$ cat config.mk
export PLATFORM = ihp-sg13g2
export DESIGN_NAME = fifo_wr_arbiter
export DESIGN_NICKNAME = d
export VERILOG_FILES = /design/src/rtl/fifo_wr_arbiter.sv
export SDC_FILE = /design/constraint.sdc
export NUM_CORES = 1
export LEC_CHECK = 0
export CAP_MARGIN = 20
export CORE_AREA = 18 18 81 84
export DETAILED_ROUTE_END_ITERATION = 10
export DIE_AREA = 0 0 99 102
export DONT_BUFFER_PORTS = 1
export GPL_TIMING_DRIVEN = 0
export SLEW_MARGIN = 20
export SYNTH_ARGS = -nofsm -noshare
export SYNTH_HDL_FRONTEND = slang
export SYNTH_SLANG_ARGS = --single-unit
$ cat constraint.sdc
create_clock -name clk_i -period 1.3 [get_ports clk_i]
set_input_delay 0.065 -clock clk_i [delete_from_list [all_inputs] [get_ports clk_i]]
set_output_delay 0.065 -clock clk_i [all_outputs]
set_load 0.03 [all_outputs]
$ cat src/rtl/fifo_wr_arbiter.sv
// Round-robin burst arbiter sharing one async-FIFO write port among NUM_REQ requesters.
// Optional stall statistic counter enabled by defining FIFO_ARB_STAT_EN.
module fifo_wr_arbiter #(
  parameter int unsigned NUM_REQ   = 4,
  parameter int unsigned WIDTH     = 4,
  parameter int unsigned MAX_BURST = 4,
  parameter int unsigned CNT_WIDTH = 16
) (
  input  logic                       clk_i,
  input  logic                       reset_n_i,
  input  logic [NUM_REQ-1:0]         req_i,
  input  logic [NUM_REQ*WIDTH-1:0]   data_i,
  input  logic                       full_i,
  output logic [NUM_REQ-1:0]         gnt_o,
  output logic                       wr_en_o,
  output logic [WIDTH-1:0]           wdata_o,
  output logic                       busy_o
`ifdef FIFO_ARB_STAT_EN
  ,
  output logic [CNT_WIDTH-1:0]       stall_cnt_o
`endif
);

  localparam int unsigned IDX_W  = $clog2(NUM_REQ);
  localparam int unsigned BEAT_W = $clog2(MAX_BURST + 1);

  if (NUM_REQ < 2 || MAX_BURST < 1 || CNT_WIDTH < 1) begin : g_bad_param
    $error("fifo_wr_arbiter: illegal parameter combination");
  end

  typedef enum logic {IDLE, BURST} state_t;

  state_t             state, state_nxt;
  logic [IDX_W-1:0]   owner, owner_nxt;
  logic [IDX_W-1:0]   rr_ptr, rr_nxt;
  logic [BEAT_W-1:0]  beat_cnt, beat_nxt;
  logic [BEAT_W-1:0]  beat_inc;
  logic [NUM_REQ-1:0] gnt_c;
  logic [IDX_W-1:0]   cand, pidx;
  logic               found;

  function automatic logic [IDX_W-1:0] next_idx(input logic [IDX_W-1:0] i);
    return (32'(i) == NUM_REQ - 1) ? '0 : i + IDX_W'(1);
  endfunction

  // First requester at or after rr_ptr, wrapping cyclically
  always_comb begin
    found = 1'b0;
    cand  = '0;
    pidx  = '0;
    for (int unsigned k = 0; k < NUM_REQ; k++) begin
      pidx = IDX_W'((32'(rr_ptr) + k) % NUM_REQ);
      if (!found && req_i[pidx]) begin
        found = 1'b1;
        cand  = pidx;
      end
    end
  end

  assign beat_inc = beat_cnt + BEAT_W'(1);

  always_ff @(posedge clk_i or negedge reset_n_i) begin
    if (!reset_n_i) begin
      state    <= IDLE;
      owner    <= '0;
      rr_ptr   <= '0;
      beat_cnt <= '0;
    end else begin
      state    <= state_nxt;
      owner    <= owner_nxt;
      rr_ptr   <= rr_nxt;
      beat_cnt <= beat_nxt;
    end
  end

  always_comb begin
    state_nxt = state;
    owner_nxt = owner;
    rr_nxt    = rr_ptr;
    beat_nxt  = beat_cnt;
    gnt_c     = '0;
    unique case (state)
      IDLE: begin
        if (found && !full_i) begin
          gnt_c[cand] = 1'b1;
          if (MAX_BURST == 1) begin
            rr_nxt = next_idx(cand);
          end else begin
            state_nxt = BURST;
            owner_nxt = cand;
            beat_nxt  = BEAT_W'(1);
          end
        end
      end
      BURST: begin
        if (!req_i[owner]) begin
          // Owner released early: hand the pointer past it
          state_nxt = IDLE;
          rr_nxt    = next_idx(owner);
          beat_nxt  = '0;
        end else if (!full_i) begin
          gnt_c[owner] = 1'b1;
          if (beat_inc == BEAT_W'(MAX_BURST)) begin
            state_nxt = IDLE;
            rr_nxt    = next_idx(owner);
            beat_nxt  = '0;
          end else begin
            beat_nxt = beat_inc;
          end
        end
      end
      default: state_nxt = IDLE;
    endcase
  end

  // Reset masks the combinational outputs without waiting for a clock edge
  assign gnt_o   = reset_n_i ? gnt_c : '0;
  assign wr_en_o = |gnt_o;
  assign busy_o  = reset_n_i && (state == BURST);

  always_comb begin
    wdata_o = '0;
    for (int unsigned i = 0; i < NUM_REQ; i++) begin
      if (gnt_o[i]) wdata_o = data_i[i*WIDTH +: WIDTH];
    end
  end

`ifdef FIFO_ARB_STAT_EN
  logic stall_c;

  // Cycles where a grant was withheld only because the FIFO was full
  assign stall_c = full_i && (((state == IDLE) && (|req_i)) ||
                              ((state == BURST) && req_i[owner]));

  always_ff @(posedge clk_i or negedge reset_n_i) begin
    if (!reset_n_i) begin
      stall_cnt_o <= '0;
    end else if (stall_c && (stall_cnt_o != {CNT_WIDTH{1'b1}})) begin
      stall_cnt_o <= stall_cnt_o + CNT_WIDTH'(1);
    end
  end
`endif

endmodule

==> flow_summary.json, run 1 <==
{
  "cts_tree": "done",
  "final_core_util": 0.4674,
  "cts.reportedPaths.clkPinSlew_ns": 0.04,
  "vias_per_cell": 6.671,
  "die_h_um": 102,
  "fin_skew_ns": 0.005541,
  "status": "complete, no violations",
  "fillerInstances": 262,
  "worstHoldPathType": "in -> reg",
  "crit_chain": "buf_2 -> nor2b_1 -> a22oi_1 -> nand2_2 -> mux4_1 -> a21o_2",
  "holdPathStages": 3,
  "grt_pass1_wl_um": 6235,
  "ys_ff_latch": 8,
  "r2r-end": "rr_ptr[0]",
  "multi_input_area_um2": 1194,
  "layout_commonest_cell": "o21ai_1",
  "design_area_um2": 1874,
  "holdWs_ns": 0.1583,
  "diodes": 0,
  "wl_per_cell_um": 26.03,
  "reg2reg_slack_ns": 0.24,
  "yosys_warnings": 1,
  "r2r_cells": 6,
  "slowest_stage": "mux4_1",
  "worstHoldStart": "full_i",
  "r2r-start": "owner[1]",
  "grt_usage": 0.05434,
  "htreeDepth": 1,
  "min_period_ns": 1.282,
  "dp_hpwl_um": 3114,
  "fin_total_pwr_uw": 1518,
  "clockBufferDepth": 2,
  "period_share": 0.9859,
  "drc": 0,
  "grt_pass1_vias": 976,
  "worst_pin_slew_ns": 0.3629,
  "area.growth.synth_to_final_pct": 8.623,
  "die-width_um": 99,
  "hold_viol_final": 0,
  "io_buffers": 0,
  "ctsRootBufferMaster": "buf_2",
  "maxSlewViolCount": 0,
  "peakVddDrop_uv": 17220,
  "coreArea_um2": 4010,
  "path_max_fanout": 5,
  "firstDrtPassIters": 4,
  "cp.required_ns": 1.24,
  "ys_seq_area_frac": 0.2271,
  "critical-path-top-delay-family": "compound AO/OA/AOI/OAI gates",
  "maxCapViolCount": 0,
  "avgSynthCellArea_um2": 12.69,
  "grt_start_max_net_pins": 12,
  "sequentialPowerShare": 0.360,
  "path_buf_inv": 1,
  "grt_overflow_total": 0,
  "placed_cell_area_um2": 1755,
  "crit_path_end_kind": "output port",
  "taps": 0,
  "finalSetupViolations": 0,
  "synth_cell_types": 27,
  "p_sw_uw": 578.7,
  "io_pins": 33,
  "slew_headroom": 0.8553,
  "start_kind": "flip-flop",
  "path_depth": 6,
  "fmax_ghz": 0.7803,
  "worstPathArrival_ns": 1.22,
  "seqCellArea_um2": 397.4,
  "dieArea_um2": 10100,
  "final_antenna_net_count": 0,
  "p_clk_frac": 0.065,
  "clkLatencyLatePin_ns": 0.15,
  "final_nets": 174,
  "via_count": 994,
  "synthesis.nets": 159,
  "power.leakage_uw": 0.1391,
  "power.density_nw_per_um2": 809.8,
  "fin_setup_tns_ns": 0,
  "cts_buffers": 3,
  "critPathKind": "reg -> out",
  "syn_inst": 136,
  "totalWireLength_um": 3879,
  "initial_core_util": 0.4303,
  "drv_fanout": 0,
  "intPower_uw": 938.9,
  "clock_sinks": 8,
  "cpPeakStageDelay_ns": 0.25,
  "num_rows": 17,
  "combPwrFrac": 0.576,
  "drive_gt1_frac": 0.1544,
  "syn_area_um2": 1725,
  "hold-path-endpoint": "beat_cnt[2]",
  "place_congestion": 0.5450,
  "swShare": 0.3813,
  "antenna_found_initial": 0,
  "grt_setup_unrepaired": "yes",
  "drtIter0Drc": 37,
  "layout_common_cells": "16 x o21ai_1, 15 x inv_1, 11 x buf_1"
}
## cell type report
class / instances / share of cell area
timing repair buffer: 15 / 0.08132
clock buffer: 3 / 0.01452
inverter: 15 / 0.04356
sequential: 8 / 0.2120
multi-input combinational: 106 / 0.6370
buffer: 2 / 0.01162
## routing by layer
layer   GRT usage  wire length (um)  vias up
Metal2     0.1359              2083      446
Metal5          0                 0        -
Metal1          -                 -      519
Metal3    0.08473              1698       29
Metal4   0.001881                97        0
## power by group through the flow
stage / clock, uW / combinational, uW / sequential, uW
after floorplan: 0 / 698 / 528
after global placement: 0 / 794 / 549
after detailed placement: 0 / 826 / 552
after CTS: 100 / 839 / 552
after global routing: 111 / 959 / 558
final: 98.3 / 874 / 546
## worst max path at each step
stage / startpoint / slack, ns / endpoint
after floorplan: owner[1] / 0.18 / wdata_o[0]
after global placement: owner[1] / 0.11 / wdata_o[1]
after detailed placement: rr_ptr[1] / 0.02 / wdata_o[3]
after CTS: state / 0.002 / gnt_o[1]
after global routing: owner[1] / -0.06 / wdata_o[0]
final: rr_ptr[1] / 0.02 / wdata_o[2]
## flip-flops by register name, indices dropped and copies added (netlist names)
register and count:
rr_ptr 2, beat_cnt 3, owner 2, state 1
## cell usage after synthesis
cell / count / area (um2)
buf_8: 1 / 23.59
nand3_1: 5 / 45.36
nor3_1: 2 / 18.14
nor4_1: 1 / 10.89
buf_1: 1 / 7.258
a22oi_1: 4 / 43.39
inv_1: 15 / 81.65
and2_1: 8 / 72.58
and3_1: 4 / 50.80
o21ai_1: 16 / 145.2
a221oi_1: 6 / 87.09
nor2b_1: 7 / 63.50
buf_4: 2 / 29.03
nand2b_1: 5 / 45.36
nor2_1: 6 / 43.55
or4_1: 3 / 43.55
buf_2: 3 / 27.22
a21o_1: 3 / 38.10
a21oi_1: 10 / 90.72
mux4_1: 2 / 76.20
nand2_1: 11 / 79.83
dfrbpq_1: 8 / 391.9
mux2_2: 2 / 39.92
mux2_1: 6 / 108.9
or3_1: 2 / 25.40
nand2_2: 2 / 21.77
xor2_1: 1 / 14.52
## what timing repair did
item,4_1_cts,5_1_grt
setup endpoints to repair,8,8
gates resized for setup,12,5
pin swaps,7,10
setup buffers,5,4
endpoints found under the hold margin,0,5
hold buffers,0,2
## per-stage QoR
stage	cells	worst slack [ns]
final	149	0.01837
after detailed placement	140	0.02130
after global placement	136	0.1065
after floorplan	136	0.1827
after CTS	145	0.002437
after global routing	149	-0.06172
## cell families after synthesis
group                  Yosys count  share of synthesized area
multiplexers                    10                     0.1304
flip-flops                       8                     0.2271
buffers and inverters           22                    0.09780
AO/OA/AOI/OAI                   39                     0.2344
XOR/XNOR                         1                   0.008413
AND/OR/NAND/NOR                 56                     0.3018
## worst min-delay path: stages
cell     delay, ns
buf_4         0.06
o21ai_1       0.10
a21oi_1       0.06
Power figures use the tool's default switching activity.
==> run 2: changes to the inputs <==
- PLACE_DENSITY: default -> 0.62
==> run 2 against run 1 <==
Effect of this change:
- sequential power grew 2%
- flip-flop and latch count is the same
- maximum frequency is essentially flat
==> flow_summary.json, run 2 (same netlist as run 1, synthesis figures left out) <==
{
  "grt_usage": 0.05632,
  "ctsRootBufferMaster": "buf_2",
  "clockBufferDepth": 2,
  "die_h_um": 102,
  "cts_buffers": 3,
  "dp_hpwl_um": 3098,
  "firstDrtPassIters": 4,
  "clkLatencyLatePin_ns": 0.15,
  "status": "complete, no violations",
  "cts_tree": "done",
  "start_kind": "flip-flop",
  "initial_core_util": 0.4303,
  "maxCapViolCount": 0,
  "final_core_util": 0.4914,
  "place_congestion": 0.5707,
  "hold_viol_final": 0,
  "reg_top3": "beat_cnt (3), owner (2), rr_ptr (2)",
  "num_rows": 17,
  "grt_pass1_vias": 1029,
  "final_nets": 183,
  "io_pins": 33,
  "design_area_um2": 1970,
  "drc": 0,
  "coreArea_um2": 4010,
  "grt_overflow_total": 0,
  "min_period_ns": 1.281,
  "power.density_nw_per_um2": 817.2,
  "clock_sinks": 8,
  "path_max_fanout": 8,
  "layout_commonest_cell": "buf_1",
  "cpPeakStageDelay_ns": 0.27,
  "worstPathArrival_ns": 1.22,
  "finalSetupViolations": 0,
  "grt_setup_unrepaired": "yes",
  "fin_total_pwr_uw": 1610,
  "fmax_ghz": 0.7808,
  "instances_no_fill": 158,
  "regMostFlops": "beat_cnt",
  "period_share": 0.9852,
  "dieArea_um2": 10100,
  "power.leakage_uw": 0.1368,
  "vias_per_cell": 6.544,
  "htreeDepth": 1,
  "dpl.cell_count": 140,
  "fin_setup_tns_ns": 0,
  "layout_common_cells": "20 x buf_1, 16 x o21ai_1, 14 x inv_1",
  "area.growth.synth_to_final_pct": 14.20,
  "io_buffers": 0,
  "drv_fanout": 0,
  "via_count": 1034,
  "cp.required_ns": 1.24,
  "totalWireLength_um": 4010,
  "worstHoldPathType": "in -> reg",
  "drtIter0Drc": 56,
  "drive_gt1_frac": 0.1835,
  "peakVddDrop_uv": 7588,
  "maxSlewViolCount": 0,
  "crit_path_end_kind": "output port",
  "wl_per_cell_um": 25.38,
  "multi_input_area_um2": 1208,
  "critPathKind": "reg -> out",
  "seqCellArea_um2": 397.4,
  "cts.reportedPaths.clkPinSlew_ns": 0.04,
  "die-width_um": 99,
  "slowest_stage": "nand3_1",
  "diodes": 0,
  "final_antenna_net_count": 0,
  "largest_reg_flops": 3,
  "fillerInstances": 250,
  "worst_pin_slew_ns": 0.3736,
  "placed_cell_area_um2": 1755,
  "grt_pass1_wl_um": 6508,
  "taps": 0,
  "slew_headroom": 0.8510,
  "antenna_found_initial": 0,
  "crit_chain": "nor2b_1 -> or4_1 -> buf_8 -> and3_1 -> o21ai_1 -> nand3_1",
  "grt_start_max_net_pins": 12,
  "fin_skew_ns": 0.003293
}
[run 2: timing repair]
item,4_1_cts,5_1_grt
pin swaps,10,12
setup buffers,7,11
resized for setup,13,13
gates cloned,0,0
hold buffers,0,2
hold endpoints to repair,0,6
setup endpoints to repair,8,8
[run 2: final timing paths]
kind,start,end,slack (ns),cells after the start
max,rr_ptr[0],wdata_o[1],0.02,6
min,full_i,beat_cnt[2],0.15,3
max reg2reg,owner[1],rr_ptr[0],0.22,6
min reg2reg,beat_cnt[2],beat_cnt[2],0.28,2
max in group asynchronous,reset_n_i,state,0.75,1
min in group asynchronous,reset_n_i,rr_ptr[1],0.42,1
[run 2: worst max-delay path: cells and delay by family, from the launching register on]
| kind | cells | cell delay (ns) |
|---|---|---|
| DFF | 1 | 0.21 |
| and+or+nand+nor | 4 | 0.64 |
| AOI/OAI and AO/OA | 1 | 0.10 |
| buffers and inverters | 1 | 0.11 |
[run 2: final cells by class]
cell class                 count  share of cell area
buffer                         2             0.01105
clock buffer                   3             0.01381
sequential                     8              0.2017
multi-input combinational    106              0.6133
inverter                      15             0.04236
timing repair buffer          24              0.1179
[run 2: power breakdown]
part,switching (uW),internal [uW]
registers,80.2,477
logic,480,477
clock network,49.9,45.6
[run 2: per-layer routing]
layer   global-route usage  wire (um)
Metal2              0.1363       2053
Metal3             0.09290       1840
Metal4                   0        115
Metal5                   0          0
[run 2: through the flow]
| stage | setup slack, ns | hold slack (ns) |
|---|---|---|
| floorplan | 0.1827 | 0.1620 |
| global placement | 0.1093 | 0.1664 |
| detailed placement | 0.001167 | 0.1676 |
| CTS | -0.05512 | 0.01088 |
| global route | -0.05782 | 0.1541 |
| finish | 0.01922 | 0.1533 |
==> run 3: changes to the inputs <==
- SETUP_SLACK_MARGIN: default -> 0.15
==> run 3 against run 2 <==
Effect of this change:
- the run now ends with setup timing unresolved
- via count increased by 4.5%
- routed wire length increased by 6.9%
- non-clock buffer count increased by 17
- count of clock-buffer cells in the layout unchanged
- flip-flop and latch count unchanged
- critical path depth increased by 1
- worst hold slack got worse by 0.0043 ns
- maximum frequency decreased by 3.6%
- clock skew decreased by 0.0013 ns
- critical endpoint is now wdata_o[0]
==> flow_summary.json, run 3 (same netlist as run 1, synthesis figures left out) <==
{
  "status": "finished, violations left",
  "violations": "setup timing",
  "io_pins": 33,
  "cts.reportedPaths.clkPinSlew_ns": 0.05,
  "cp.required_ns": 1.24,
  "area.growth.synth_to_final_pct": 27.44,
  "final_antenna_net_count": 0,
  "diodes": 0,
  "die-width_um": 99,
  "clkLatencyLatePin_ns": 0.15,
  "worstPathArrival_ns": 1.26,
  "drtIter0Drc": 45,
  "hold_viol_final": 0,
  "die_h_um": 102,
  "worstHoldPathType": "in -> reg",
  "grt_overflow_total": 0,
  "ctsRootBufferMaster": "buf_2",
  "fin_skew_ns": 0.001951,
  "critPathKind": "reg -> out",
  "layout_common_cells": "28 x buf_1, 16 x o21ai_1, 14 x inv_1",
  "wl_metal3_um": 1893,
  "htreeDepth": 1,
  "clockBufferDepth": 2,
  "clock_sinks": 8,
  "cpPeakStageDelay_ns": 0.25,
  "coreArea_um2": 4010,
  "grt_pass1_wl_um": 6926,
  "r2r_cells": 12,
  "slowest_stage": "nand3_1",
  "vias_per_cell": 6.177,
  "reg_top3": "beat_cnt (3), owner (2), rr_ptr (2)",
  "io_buffers": 0,
  "worst_slack_ns": -0.02853,
  "drv_fanout": 0,
  "metal4WireLength_um": 130,
  "regMostFlops": "beat_cnt",
  "dieArea_um2": 10100,
  "slew_headroom": 0.8426,
  "antenna_found_initial": 0,
  "seqCellArea_um2": 397.4,
  "cts_buffers": 3,
  "multi_input_area_um2": 1225,
  "totalWireLength_um": 4286,
  "peakVddDrop_uv": 9550,
  "initial_core_util": 0.4303,
  "grt_start_max_net_pins": 12,
  "fmax_ghz": 0.7527,
  "firstDrtPassIters": 4,
  "wl_per_cell_um": 24.49,
  "period_share": 1.022,
  "path_max_fanout": 6,
  "maxSlewViolCount": 0,
  "min_period_ns": 1.329,
  "crit_path_end_kind": "output port",
  "power.leakage_uw": 0.1271,
  "holdWs_ns": 0.1489,
  "crit_chain": "buf_8 -> mux2_2 -> and2_1 -> buf_8 -> a221oi_1 -> or3_1 -> nand3_1",
  "num_rows": 17,
  "place_congestion": 0.5707,
  "drc": 0,
  "start_kind": "flip-flop",
  "taps": 0,
  "grt_usage": 0.05987,
  "drive_gt1_frac": 0.2400,
  "final_core_util": 0.5484,
  "maxCapViolCount": 0,
  "cts_tree": "done",
  "largest_reg_flops": 3,
  "finalSetupViolations": 4,
  "layout_commonest_cell": "buf_1",
  "power.density_nw_per_um2": 842.0,
  "dp_hpwl_um": 3098,
  "metal2_length_um": 2262,
  "worst_pin_slew_ns": 0.3946,
  "via_count": 1081,
  "final_nets": 200,
  "fillerInstances": 238,
  "holdPathStages": 3,
  "grt_pass1_vias": 1130,
  "grt_setup_unrepaired": "yes",
  "highest_layer": "Metal4",
  "cpMostUsedCell": "buf_8"
}
[run 3: cell types whose count changed in the layout (fill, tap and decap cells not counted), sizes merged]
cell,previous run,this run
buf,27,44
[run 3: path summary, 6_finish.rpt]
check                                  from  slack [ns]     endpoint
worst max-delay path               owner[1]       -0.03   wdata_o[0]
worst min-delay path                 full_i        0.15  beat_cnt[2]
worst max register to register    rr_ptr[1]        0.09     owner[1]
worst min register to register  beat_cnt[2]        0.28  beat_cnt[2]
max in group asynchronous         reset_n_i        0.76        state
min in group asynchronous         reset_n_i        0.42    rr_ptr[1]
[run 3: layout make-up]
cell class                      count  share of cell area
Buffer                              7             0.04620
Timing Repair Buffer               36              0.1658
Clock buffer                        3             0.01238
Inverter                           15             0.03795
Sequential cell                     8              0.1807
Multi-Input combinational cell    106              0.5569
[run 3: worst max-delay path, delay by kind of cell, from the launching register on]
family                 cells  cell delay [ns]
AOI/OAI and AO/OA          1             0.13
buffers and inverters      2             0.15
DFF                        1             0.20
muxes                      1             0.17
and+or+nand+nor            3             0.46
[run 3: metrics by stage]
step / area [um2] / std cells / total power, uW / setup TNS, ns / setup slack (ns)
global route: 2199 / 175 / 1972 / -0.4838 / -0.1170
detailed placement: 1755 / 140 / 1379 / 0 / 0.001167
finish: 2199 / 175 / 1852 / -0.07650 / -0.02853
floorplan: 1725 / 136 / 1225 / 0 / 0.1827
global placement: 1725 / 136 / 1343 / 0 / 0.1093
CTS: 2023 / 166 / 1665 / -0.1167 / -0.05496
[run 3: power breakdown]
group / internal (uW) / switching, uW / total [uW]
logic: 655 / 549 / 1200
registers: 477 / 76.4 / 553
clock network: 45.5 / 49.0 / 94.6
[run 3: routing by layer]
metal	vias to the layer above	track usage
Metal2	481	0.1462
Metal1	567	-
Metal4	0	0
Metal3	33	0.09773
Metal5	-	0
[run 3: timing repair]
action                                  in CTS  in global routing
gates resized for setup                     18                 20
hold endpoints to repair                     0                  6
endpoints found under the setup margin       9                 12
setup buffers                               23                  7
hold buffers                                 0                  2
pin swaps                                   18                 11
